<file path="src/rtl/async_fifo_wr_ctrl.sv">
// Write-side controller for the dual-clock pointer FIFO: accepts producer words, drives the
// RAM write port, keeps binary/Gray write pointers and derives full, almost-full, level and overflow.
module async_fifo_wr_ctrl #(
   parameter int WIDTH        = 8,
   parameter int ADDR_W       = 3,
   parameter int AFULL_THRESH = 6
) (
   input  logic              in_clk,
   input  logic              reset,
   input  logic              wr_en,
   input  logic [WIDTH-1:0]  wr_data,
   input  logic              clr_ovf,
   input  logic [ADDR_W:0]   rptr_gray_async,
   output logic [ADDR_W:0]   wptr_gray,
   output logic              mem_we,
   output logic [ADDR_W-1:0] mem_waddr,
   output logic [WIDTH-1:0]  mem_wdata,
   output logic              fifo_f,
   output logic              fifo_af,
   output logic [ADDR_W:0]   wr_level,
   output logic              overflow
);

   localparam logic [ADDR_W:0] AF_TH = AFULL_THRESH[ADDR_W:0];

   function automatic logic [ADDR_W:0] gray2bin(input logic [ADDR_W:0] g);
      logic [ADDR_W:0] b;
      b = g;
      for (int i = ADDR_W - 1; i >= 0; i--) b[i] = b[i+1] ^ g[i];
      return b;
   endfunction

   logic [ADDR_W:0] wbin;
   logic [ADDR_W:0] rq1, rq2;
   logic [ADDR_W:0] rbin;
   logic [ADDR_W:0] wbin_next, wgray_next, lvl_next, full_gray;
   logic            push;

   assign push      = wr_en & ~fifo_f;
   assign mem_we    = push;
   assign mem_waddr = wbin[ADDR_W-1:0];
   assign mem_wdata = wr_data;

   assign rbin       = gray2bin(rq2);
   assign wbin_next  = wbin + {{ADDR_W{1'b0}}, push};
   assign wgray_next = wbin_next ^ (wbin_next >> 1);
   assign lvl_next   = wbin_next - rbin;
   // Write pointer is a full lap ahead of the read pointer: top two Gray bits inverted.
   assign full_gray  = {~rq2[ADDR_W:ADDR_W-1], rq2[ADDR_W-2:0]};

   always_ff @(posedge in_clk or posedge reset) begin
      if (reset) begin
         rq1       <= '0;
         rq2       <= '0;
         wbin      <= '0;
         wptr_gray <= '0;
         fifo_f    <= 1'b0;
         fifo_af   <= 1'b0;
         wr_level  <= '0;
         overflow  <= 1'b0;
      end else begin
         rq1       <= rptr_gray_async;
         rq2       <= rq1;
         wbin      <= wbin_next;
         wptr_gray <= wgray_next;
         fifo_f    <= (wgray_next == full_gray);
         fifo_af   <= (lvl_next >= AF_TH);
         wr_level  <= lvl_next;
         // Set wins over clear on the same edge.
         if (wr_en & fifo_f)
            overflow <= 1'b1;
         else if (clr_ovf)
            overflow <= 1'b0;
      end
   end

endmodule

</file>
<file path="config.mk">
export PLATFORM = ihp-sg13g2
export DESIGN_NAME = async_fifo_wr_ctrl
export DESIGN_NICKNAME = d
export VERILOG_FILES = /design/src/rtl/async_fifo_wr_ctrl.sv
export SDC_FILE = /design/constraint.sdc
export NUM_CORES = 1
export LEC_CHECK = 0
export BUFFER_PORTS_ARGS = -buffer_cell sg13g2_buf_2
export CORE_MARGIN = 25
export CORE_UTILIZATION = 55
export DETAILED_ROUTE_END_ITERATION = 8
export PLACE_DENSITY = 0.85
export SYNTH_ARGS = -nofsm -noshare
export SYNTH_HDL_FRONTEND = slang
export SYNTH_SLANG_ARGS = --single-unit
export TNS_END_PERCENT = 50
</file>
<file path="constraint.sdc">
create_clock -name in_clk -period 2.6 [get_ports in_clk]
set_input_delay 0.13 -clock in_clk [delete_from_list [all_inputs] [get_ports in_clk]]
set_output_delay 0.13 -clock in_clk [all_outputs]
set_load 0.03 [all_outputs]
</file>
# Word-level counts from Yosys, hierarchy flattened
# Index checks and enable logic that the tools add are counted.
# totals
regBits	23
input_bits	16
output_inout_bits	23
elab_cells	23
# op_classes
n_addsub	2
magnitude_cmp	1
n_eq_ne	1
muxes	2
n_bitwise	8
reduce_logical	1
# op_table
op	count
$add 4x1->4	1
$eq 4x4->1	1
$ge 4x3->1 const B	1
$sub 4x4->4	1
$xor 4x3->4	1
$xor 1x1->1	3
$and 1x1->1	2
$mux 1	2
$not 2->2	1
$reduce_bool 2->1	1
$not 1->1	1

# Logic depth before layout (Yosys ltp)
# Gate-level depths: netlist of the first run.
# logic_depth
depth_word	5
ltp_mapped	9
depth_no_buf	8

# Worst setup path after synthesis of the first run
# OpenSTA, ideal clock, no wires.
# synth_timing
kind	register to register
from	register fifo_f
to	register fifo_af
setup_ns	0.135
t_arrival_ns	1.297
t_required_ns	2.465
setup_slack_ns	1.169
path_stages_with_launch	9
path_buffers	0
synth_period_minus_slack_ns	1.431
cell_sequence	dfrbpq_1 -> nand2b_2 -> inv_4 -> xnor2_1 -> o21ai_1 -> xnor2_1 -> o21ai_1 -> a21oi_1 -> nor4_2
# synth_between
elab_chain_cells	5
# synth_rtl
item	line_no	source
start: declaration	18	output logic fifo_f,
start signal: assignment	66	fifo_f <= (wgray_next == full_gray);
$not 1->1	39	assign push = wr_en & ~fifo_f;
$and 1x1->1	39	
named net mem_we	15	output logic mem_we,
$add 4x1->4	45	assign wbin_next = wbin + {{ADDR_W{1'b0}}, push};
$sub 4x4->4	47	assign lvl_next = wbin_next - rbin;
$ge 4x3->1	67	fifo_af <= (lvl_next >= AF_TH);
end signal: assignment	67	
end: declaration	19	output logic fifo_af,
# The timed path passes the listed nets, and every way through them passes these cells.
# A chain may end at the register's enable or synchronous reset.

# Final worst setup path of the first run
# layout_timing
from	register fifo_f
to	register fifo_af
# layout_between
elab_chain_cells	5
# layout_rtl
item	line_no
$not 1->1	39
$and 1x1->1	39
$add 4x1->4	45
$sub 4x4->4	47
$ge 4x3->1	67
# Every way passes these cells.

==> flow_summary.ini, run 1 <==
[status]
outcome = completed

[detailed_routing]
drtPass1Iterations = 4
wire_per_inst_um = 22.3
route.detailed.drc = 0
drt-initial-drc-count = 105
final_antenna_net_count = 0
wl_mm = 3.82
vias_per_cell = 6.02
vias = 1029

[yosys]
avgSynthCellArea_um2 = 16.6
yosysWarnings = 1
synth_compound_area_share_pct = 9.46
seq_area_frac_synth_pct = 46.1
synth_cells = 141
ys_ff_latch = 22
synthesis.area_um2 = 2340
synthSimpleGateAreaFrac_pct = 19.5
syn-num-nets = 157
synthMuxAreaShare_pct = 2.33
synth_cell_types = 30
synth_comb_area_leader = simple AND/OR/NAND/NOR gates
synth-xor-area-share_pct = 13.0

[setup_path]
regToRegStartpoint = fifo_f$_DFF_PP0_
crit_path_max_fanout = 8
cp_top_family = XOR/XNOR gates
criticalPathCategory = flop to flop
cp.depth = 9
end_kind = flop
startpoint_type = flop
crit_buf_inv = 2
cp_slowest_cell = xnor2_1
crit_required_ns = 2.67
crit_path_max_incr_delay_ns = 0.25
path_cells = nand2b_2 > inv_4 > buf_1 > xnor2_1 > o21ai_1 > xnor2_1 > a22oi_1 > o21ai_1 > nor4_2
arrival_ns = 1.70
critical_path.startpoint = fifo_f$_DFF_PP0_
ff2ff_path_depth = 9

[place]
port_buffers = 22
place_ws_ns = 0.998
dp_hpwl_mm = 2.96
place.gp.congestion = 0.483

[power]
pwr-share-seq_pct = 47.0
leakage_nw = 96.7
power_switching_w = 0.000506
switching_share_pct = 35.6
p_int_w = 0.000916
pwr-share-clk_pct = 7.6
power_w = 0.00142
vdd_drop_max_mv = 3.16
combPwrFrac_pct = 45.4
p_per_area_nw_per_um2 = 549

[sta]
period_share_pct = 62.5
drv_fanout = 0
hold_viol = 0
clock_skew_ns = 0.0105
setup_viol = 0
max_clock_freq_ghz = 0.616
rsz0062_at_grt = false
maxSlewHeadroom_pct = 85.8
setup_slack_ns = 0.976
fin_crit_ns = 1.62
maxSlewViolCount = 0
setup_tns_ns = 0
tightest_slew_ns = 0.357
timing.hold.ws_ns = 0.134

[min_path]
min_path_type = input port to flop
whs_path_depth = 4
hp-start = clr_ovf

[floorplanning]
die_w_um = 115
coreArea_um2 = 3890
tap-cell-count = 0
rows = 16
dieArea_um2 = 13300
io_pins = 39
start_util_pct = 60.1
die_h_um = 115

[global_route]
grt_use_total_pct = 4.26
grt_overflow = 0
grt_max_degree = 9
antenna_found_initial = 0
grt_pass1_vias = 1006
grt_pass1_wl_mm = 6.07

[job]
maxCapViolCount = 0

[layout]
fin_nets = 187
syn_to_final_growth_pct = 10.8
drive_above_1_share_pct = 18.1
antenna_cells = 0

[cts]
clock_path_buffers = 2
cts_root_buf = buf_2
h-tree-depth = 2
cts.clk_slew.worst_paths_ns = 0.07
cts_buffers = 5
postCtsSetupBuffers = 0
cts_tree = built
clk_latency_ns = 0.20
cts.sinks = 22
[worst register-to-register path: cells and delay by family, from the launching register on]
family	cells	stage delay (ns)
flip-flops	1	0.20
XOR/XNOR	2	0.47
AND/OR/NAND/NOR	2	0.23
buffers and inverters	2	0.20
AO/OA/AOI/OAI	3	0.42
[sequential cells by signal, indices dropped and copies added, names as in the netlist]
signal / count
wr_level: 4
fifo_f: 1
wbin: 4
wptr_gray: 3
rq2: 4
rq1: 4
overflow: 1
fifo_af: 1
[power by group through the flow]
stage               clock [W]  sequential, W  combinational [W]
floorplan                   0       0.000761           0.000402
global placement            0       0.000673           0.000627
detailed placement          0       0.000677           0.000645
CTS                  0.000113       0.000670           0.000647
global route         0.000126       0.000678           0.000711
finish               0.000108       0.000669           0.000645
[cell type report]
| cell class | count | area, um^2 |
|---|---|---|
| sequential | 22 | 1080 |
| inverter | 14 | 81.6 |
| timing repair buffer | 36 | 337 |
| clock inverter | 2 | 10.9 |
| multi-input combinational | 92 | 1040 |
| clock buffer | 5 | 45.4 |
| fill | 193 | 1300 |
[cells in the mapped netlist (all sizes together)]
master	number	share of area [%]
dfrbpq	22	46
a22oi	5	2.3
and3	1	0.54
buf	13	6.1
nor3	4	1.9
nand3	10	3.9
or3	2	1.1
or2	1	0.39
mux2	3	2.3
inv	14	3.5
and2	2	0.78
nand2b	3	1.4
a21oi	5	1.9
nand4	5	2.3
xnor2	19	12
nor4	4	2.3
nor2b	2	0.78
o21ai	12	4.7
nand3b	3	1.6
a21o	1	0.54
nor2	4	1.2
nand2	4	1.2
xor2	2	1.2
[placed cells by master (no fill, tap or decap), types with 3 or more instances in the layout]
master	instances
mux2_1	3
nand4_1	5
nor4_1	3
nand3b_1	3
a22oi_1	5
nand2_1	4
o21ai_1	12
dlygate4sd3_1	4
a21oi_1	5
buf_1	10
buf_2	27
inv_1	15
nand3_1	10
xnor2_1	19
dfrbpq_1	22
nor3_1	3
nor2_1	4
[stage by stage]
step / util (%) / cell area (um^2) / cells
global route: 66.6 / 2590 / 171
floorplan: - / 2340 / 141
global placement: 63.4 / 2470 / 160
detailed placement: 63.4 / 2470 / 160
CTS: 64.9 / 2520 / 167
finish: 66.6 / 2590 / 171
[layer usage]
layer	track usage (%)	vias up	routed length (um)	share of wire [%]
Metal5	0	-	40	1.0
Metal4	0.0735	4	157	4.1
Metal3	6.56	37	1630	43
Metal2	10.9	441	1990	52
Metal1	-	547	-	-
[timing repair]
action,4_1_cts,5_1_grt
gates resized for setup,0,0
endpoints found under the hold margin,0,4
hold buffers,0,4
[worst paths after layout]
check	to	slack, ns
worst max register to register	fifo_af$_DFF_PP0_	0.98
worst max-delay path	fifo_af$_DFF_PP0_	0.98
min in group asynchronous	rq2[3]$_DFF_PP0_	0.27
worst min-delay path	overflow$_DFFE_PP0P_	0.13
worst min register to register	rq2[3]$_DFF_PP0_	0.20
max in group asynchronous	wptr_gray[1]$_DFF_PP0_	2.04
[logic make-up after synthesis]
logic type      Yosys count
compound gates           23
xor+xnor                 21
buf+inv                  27
mux                       3
flops                    22
simple gates             45
(Power assumes the default switching activity.)
==> inputs of run 2 (changes only) <==
Settings changed: ABC_AREA set to 1, CORE_UTILIZATION 55 to 44, PLACE_DENSITY 0.85 to 0.77.
Clock period 2.6 ns to 1.38 ns, I/O delays scaled along.
==> run 2 against run 1 <==
Effect of this change: first-iteration DRC count is 75% lower; synthesized cell count shrank 38%; core utilization is 13 points lower; total power up 58%; clock skew shrank 0.0072 ns; sequential cell count unchanged; final area is 23% lower; largest power group unchanged; final cell count down 32%; routed wire length decreased by 28%; area after synthesis decreased by 27%; non-clock buffer count down 7.
==> flow_summary.ini, run 2 <==
[status]
outcome = completed

[sta]
period_share_pct = 84.5
setup_viol = 0
maxSlewViolCount = 0
drv_fanout = 0
hold_viol = 0
setup_slack_ns = 0.214
maxSlewHeadroom_pct = 90.9
max_clock_freq_ghz = 0.858
tightest_slew_ns = 0.228
setup_tns_ns = 0
fin_crit_ns = 1.17
timing.hold.ws_ns = 0.0508
rsz0062_at_grt = false
clock_skew_ns = 0.00336

[layout]
fin_nets = 132
fill_cells = 213
drive_above_1_share_pct = 32.8
mostFrequentLayoutCells = 27 x buf_2, 22 x dfrbpq_1, 12 x inv_1
antenna_cells = 0
multi_input_area_um2 = 503
syn_to_final_growth_pct = 17.3
final_common_cell = buf_2
final_area_um2 = 2000
seq_area_um2 = 1080

[cts]
h-tree-depth = 2
clk_latency_ns = 0.20
cts.clk_slew.worst_paths_ns = 0.06
cts_root_buf = buf_2
cts.sinks = 22
clock_path_buffers = 2
cts_buffers = 5
cts_tree = built

[power]
p_per_area_nw_per_um2 = 1120
power_w = 0.00224
leakage_nw = 118
vdd_drop_max_mv = 10.3

[yosys]
seq_area_frac_synth_pct = 63.3
post-synth-top-area-fraction_pct = 63.3
synth_common_cells = 22 x dfrbpq_1, 10 x inv_1, 10 x nand2_1, 10 x xnor2_1
synth_comb_area_leader = simple AND/OR/NAND/NOR gates
yosysMostFrequentCell = dfrbpq_1
syn-num-nets = 104
ys_ff_latch = 22
synthesis.area_um2 = 1700
ys.flop_type = dfrbpq_1
synth_compound_area_share_pct = 1.06
synthMuxAreaShare_pct = 0
avgSynthCellArea_um2 = 19.4
synth-xor-area-share_pct = 10.2
synth_cells = 88
yosysWarnings = 1
synth_cell_types = 17
synthSimpleGateAreaFrac_pct = 18.2
yosysTopAreaCell = dfrbpq_1
synthTopCellsByArea = dfrbpq_1 63%, xnor2_1 8.5%, nand2_2 4.5%

[setup_path]
arrival_ns = 1.25
r2r-end = fifo_af$_DFF_PP0_
crit_path_max_fanout = 5
end_kind = flop
cp_slowest_cell = dfrbpq_1
critical_path.startpoint = fifo_f$_DFF_PP0_
rrSetupSlack_ns = 0.21
regToRegStartpoint = fifo_f$_DFF_PP0_
criticalPathCategory = flop to flop
path_cells = nor2_2 > nand3_1 > nand2_2 > xnor2_1 > nand2_2 > nand2_2 > nand2_2 > nand2_1 > nand2b_2 > nand3_1
crit_required_ns = 1.47
endpoint = fifo_af$_DFF_PP0_
cp_common_cell = nand2_2
startpoint_type = flop
crit_path_max_incr_delay_ns = 0.21
ff2ff_path_depth = 10

[global_route]
antenna_found_initial = 0
grt_max_degree = 9
grt_use_total_pct = 3.42
grt_pass1_wl_mm = 4.44
grt_overflow = 0
grt_pass1_vias = 637

[detailed_routing]
wl_metal4_um = 51
vias = 613
wire_per_inst_um = 23.8
final_antenna_net_count = 0
wl_mm = 2.76
drtPass1Iterations = 4
route.detailed.drc = 0
drt-initial-drc-count = 26
wl_metal2_mm = 1.47
vias_per_cell = 5.28
metal3WireLength_mm = 1.23

[job]
maxCapViolCount = 0

[place]
dp_hpwl_mm = 2.19
place_ws_ns = 0.228
postPlaceCellArea_um2 = 1860
place.gp.congestion = 0.521
port_buffers = 22

[floorplanning]
start_util_pct = 45.8
rows = 16
tap-cell-count = 0
die_h_um = 112
dieArea_um2 = 12600
die_w_um = 112
coreArea_um2 = 3720
io_pins = 39

[min_path]
min_path_type = input port to flop
## run 2: worst min-delay path by stage
stage / from / to / slack, ns / cells past startpoint
floorplan: rptr_gray_async[0] / rq1[0]$_DFF_PP0_ / 0.10 / 0
global placement: wr_data[4] / mem_wdata[4] / 0.14 / 0
detailed placement: wr_data[4] / mem_wdata[4] / 0.14 / 0
CTS: clr_ovf / overflow$_DFFE_PP0P_ / 0.006 / 2
global route: wr_en / overflow$_DFFE_PP0P_ / 0.05 / 3
finish: wr_en / overflow$_DFFE_PP0P_ / 0.05 / 3
## run 2: cell type report
class                           instances  area share, %
Sequential cell                        22           54.0
Multi-Input combinational cell         47           25.2
Timing Repair Buffer                   29           14.8
Inverter                               11           3.27
Clock buffer                            5           2.27
Clock inverter                          2          0.545
## run 2: cell families (layout without fill, tap and decap cells)
family,Yosys count,after routing
xor gates and xnor gates,12,12
AOI/OAI and AO/OA,2,2
buffers and inverters,19,47
DFF,22,22
and+or+nand+nor,33,33
## run 2: report_power, final
group	internal [W]	switching (W)
combinational	0.000334	0.000499
sequential	0.00114	0.0000606
clock	0.0000767	0.000135
total	0.00155	0.000695
## run 2: critical path, delay by kind of cell, from the launching register on
kind             cells  cell delay, ns
AND/OR/NAND/NOR      9            0.70
XOR/XNOR             1            0.16
flip-flops           1            0.21
## run 2: what timing repair did
| action | 4_1_cts | 5_1_grt |
|---|---|---|
| setup endpoints to repair | 0 | 0 |
| hold buffers | 4 | 1 |
| endpoints found under the hold margin | 4 | 1 |
| resized for setup | 0 | 0 |
| setup buffers | 0 | 0 |
## run 2: metal layers
metal	global-route usage (%)	share of wire (%)	vias up
Metal5	0	0	-
Metal3	5.33	45	13
Metal1	-	-	339
Metal4	0.153	1.8	0
Metal2	8.58	53	261
## run 2: per-stage QoR
step	utilization, %	instances
2_1_floorplan	-	88
3_3_place_gp	50.0	104
3_5_place_dp	50.0	104
4_1_cts	53.3	115
5_1_grt	53.8	116
6_report	53.8	116
==> inputs of run 3 (changes only) <==
Settings changed: CORE_AREA set to 25 25 88 91, CORE_MARGIN 25 to unset, CORE_UTILIZATION 44 to unset, DIE_AREA set to 0 0 113 116, PLACE_DENSITY 0.77 to 0.74.
Clock period 1.38 ns to 1.1 ns, I/O delays scaled along.
==> run 3 against run 2 <==
Effect of this change: the run now ends with negative setup slack unresolved; worst setup slack worse by 0.31 ns; combinational power up 43%; largest cell class unchanged; core utilization is 0.41 points lower; sequential power is 25% higher; global-route usage up 0.082 points; sequential share of layout area decreased by 3.3 points; critical path type unchanged.
==> flow_summary.ini, run 3 (synthesized netlist as in run 2, its figures left out) <==
[place]
place.gp.congestion = 0.542
port_buffers = 22
dp_hpwl_mm = 2.43
place_ws_ns = -0.0929

[power]
pwr-share-seq_pct = 50.8
switching_share_pct = 31.1
leakage_nw = 131
vdd_drop_max_mv = 8.02
power_switching_w = 0.000916
p_int_w = 0.00203
combPwrFrac_pct = 40.6
pwr-share-clk_pct = 8.6
p_per_area_nw_per_um2 = 1380

[sta]
period_share_pct = 109
clock_skew_ns = 0.00653
rsz0062_at_grt = true
maxSlewHeadroom_pct = 90.9
max_clock_freq_ghz = 0.834
setup_viol = 4
drv_fanout = 0
fin_crit_ns = 1.20
tightest_slew_ns = 0.228
setup_slack_ns = -0.0989
maxSlewViolCount = 0
hold_viol = 0

[cts]
cts.clk_slew.worst_paths_ns = 0.06
clk_latency_ns = 0.20
clock_path_buffers = 2
cts_buffers = 5
h-tree-depth = 2
cts_root_buf = buf_2
cts_tree = built
cts.sinks = 22

[layout]
mostFrequentLayoutCells = 30 x buf_2, 19 x dfrbpq_1, 16 x buf_1
fin_util_pct = 53.3
final_common_cell = buf_2
antenna_cells = 0
fill_cells = 223
drive_above_1_share_pct = 34.6
fin_nets = 149
syn_to_final_growth_pct = 25.6

[setup_path]
crit_required_ns = 1.18
crit_path_max_fanout = 4
criticalPathCategory = flop to flop
crit_path_max_incr_delay_ns = 0.20
cp_slowest_cell = dfrbpq_2
end_kind = flop
path_cells = nor2_2 > buf_2 > nand2_2 > nand2b_1 > nand2_2 > xnor2_1 > nand2_2 > nand2_2 > nand2_2 > nand3_1 > nand3_1
startpoint_type = flop
cp_common_cell = nand2_2
arrival_ns = 1.28

[floorplanning]
die_h_um = 116
io_pins = 39
rows = 17
tap-cell-count = 0
coreArea_um2 = 4010
die_w_um = 113
dieArea_um2 = 13100
start_util_pct = 42.5

[job]
maxCapViolCount = 0

[global_route]
antenna_found_initial = 0
grt_use_total_pct = 3.50
grt_overflow = 0
grt_max_degree = 9
grt_pass1_vias = 705
grt_pass1_wl_mm = 4.85

[detailed_routing]
wl_mm = 3.03
vias = 684
metal3WireLength_mm = 1.28
wire_per_inst_um = 22.8
drt-initial-drc-count = 36
drtPass1Iterations = 4
wl_metal4_um = 26
route.detailed.drc = 0
vias_per_cell = 5.14
wl_metal2_mm = 1.72
final_antenna_net_count = 0

[status]
violations = negative setup slack
outcome = complete, but fails checks

[min_path]
min_path_type = input port to primary output
-- run 3: changes by cell type in the layout (fill, tap and decap cells not counted) --
cell | before | now
buf_1 | 2 | 16
buf_2 | 27 | 30
dfrbpq_1 | 22 | 19
dfrbpq_2 | 0 | 3
nand2_1 | 10 | 8
nand2_2 | 7 | 9
-- run 3: area by class of cell --
cell class              count  area, um^2  share of cell area [%]
clock inverters             2        10.9                   0.509
inverters                  11        65.3                    3.05
clock buffers               5        45.4                    2.12
flip-flops and latches     22        1080                    50.6
repair buffers             46         425                    19.8
multi-input cells          47         510                    23.8
-- run 3: repair_timing --
action / CTS / global route
setup endpoints to repair: 4 / 5
endpoints found under the hold margin: 5 / 0
resized for setup: 2 / 3
pin swaps: 1 / 6
setup buffers: 2 / 3
hold buffers: 5 / 0
-- run 3: worst max-delay path: cells and delay by family, from the launching register on --
family        cells  cell delay [ns]
simple gates      9             0.63
flops             1             0.20
buf+inv           1             0.11
xor+xnor          1             0.15
-- run 3: stage by stage --
| step | hold WS, ns | area [um^2] | total power, W | instances | TNS, ns |
|---|---|---|---|---|---|
| 2_1_floorplan | 0.0872 | 1710 | 0.00229 | 88 | -0.215 |
| 3_3_place_gp | 0.110 | 1950 | 0.00260 | 116 | 0 |
| 5_1_grt | 0.110 | 2140 | 0.00312 | 133 | -0.778 |
| 3_5_place_dp | 0.110 | 1950 | 0.00264 | 116 | -0.193 |
| 6_report | 0.110 | 2140 | 0.00294 | 133 | -0.357 |
| 4_1_cts | 0.109 | 2110 | 0.00293 | 130 | -0.234 |
-- run 3: power by group through the flow --
stage / clock network, W / logic [W] / registers (W)
after floorplan: 0 / 0.000567 / 0.00172
after global placement: 0 / 0.00110 / 0.00150
after detailed placement: 0 / 0.00113 / 0.00151
after CTS: 0.000263 / 0.00118 / 0.00149
after global routing: 0.000293 / 0.00132 / 0.00151
final: 0.000253 / 0.00119 / 0.00150
-- run 3: layer usage --
metal   GRT usage [%]  part of all wire [%]  vias to the layer above
Metal1              -                     -                      374
Metal2           8.97                    57                      304
Metal3           5.38                    42                        6
Metal4              0                  0.86                        0
Metal5              0                     0                        -
-- run 3: final timing paths --
kind | from | to | slack (ns) | depth (start not counted)
worst max-delay path | fifo_f$_DFF_PP0_ | fifo_af$_DFF_PP0_ | -0.1 | 11
worst max register to register | fifo_f$_DFF_PP0_ | fifo_af$_DFF_PP0_ | -0.1 | 11
worst min register to register | rq1[1]$_DFF_PP0_ | rq2[1]$_DFF_PP0_ | 0.20 | 0
min in group asynchronous | reset | rq1[0]$_DFF_PP0_ | 0.17 | 2
max in group asynchronous | reset | wbin[0]$_DFF_PP0_ | 0.63 | 3
worst min-delay path | wr_data[4] | mem_wdata[4] | 0.11 | 0
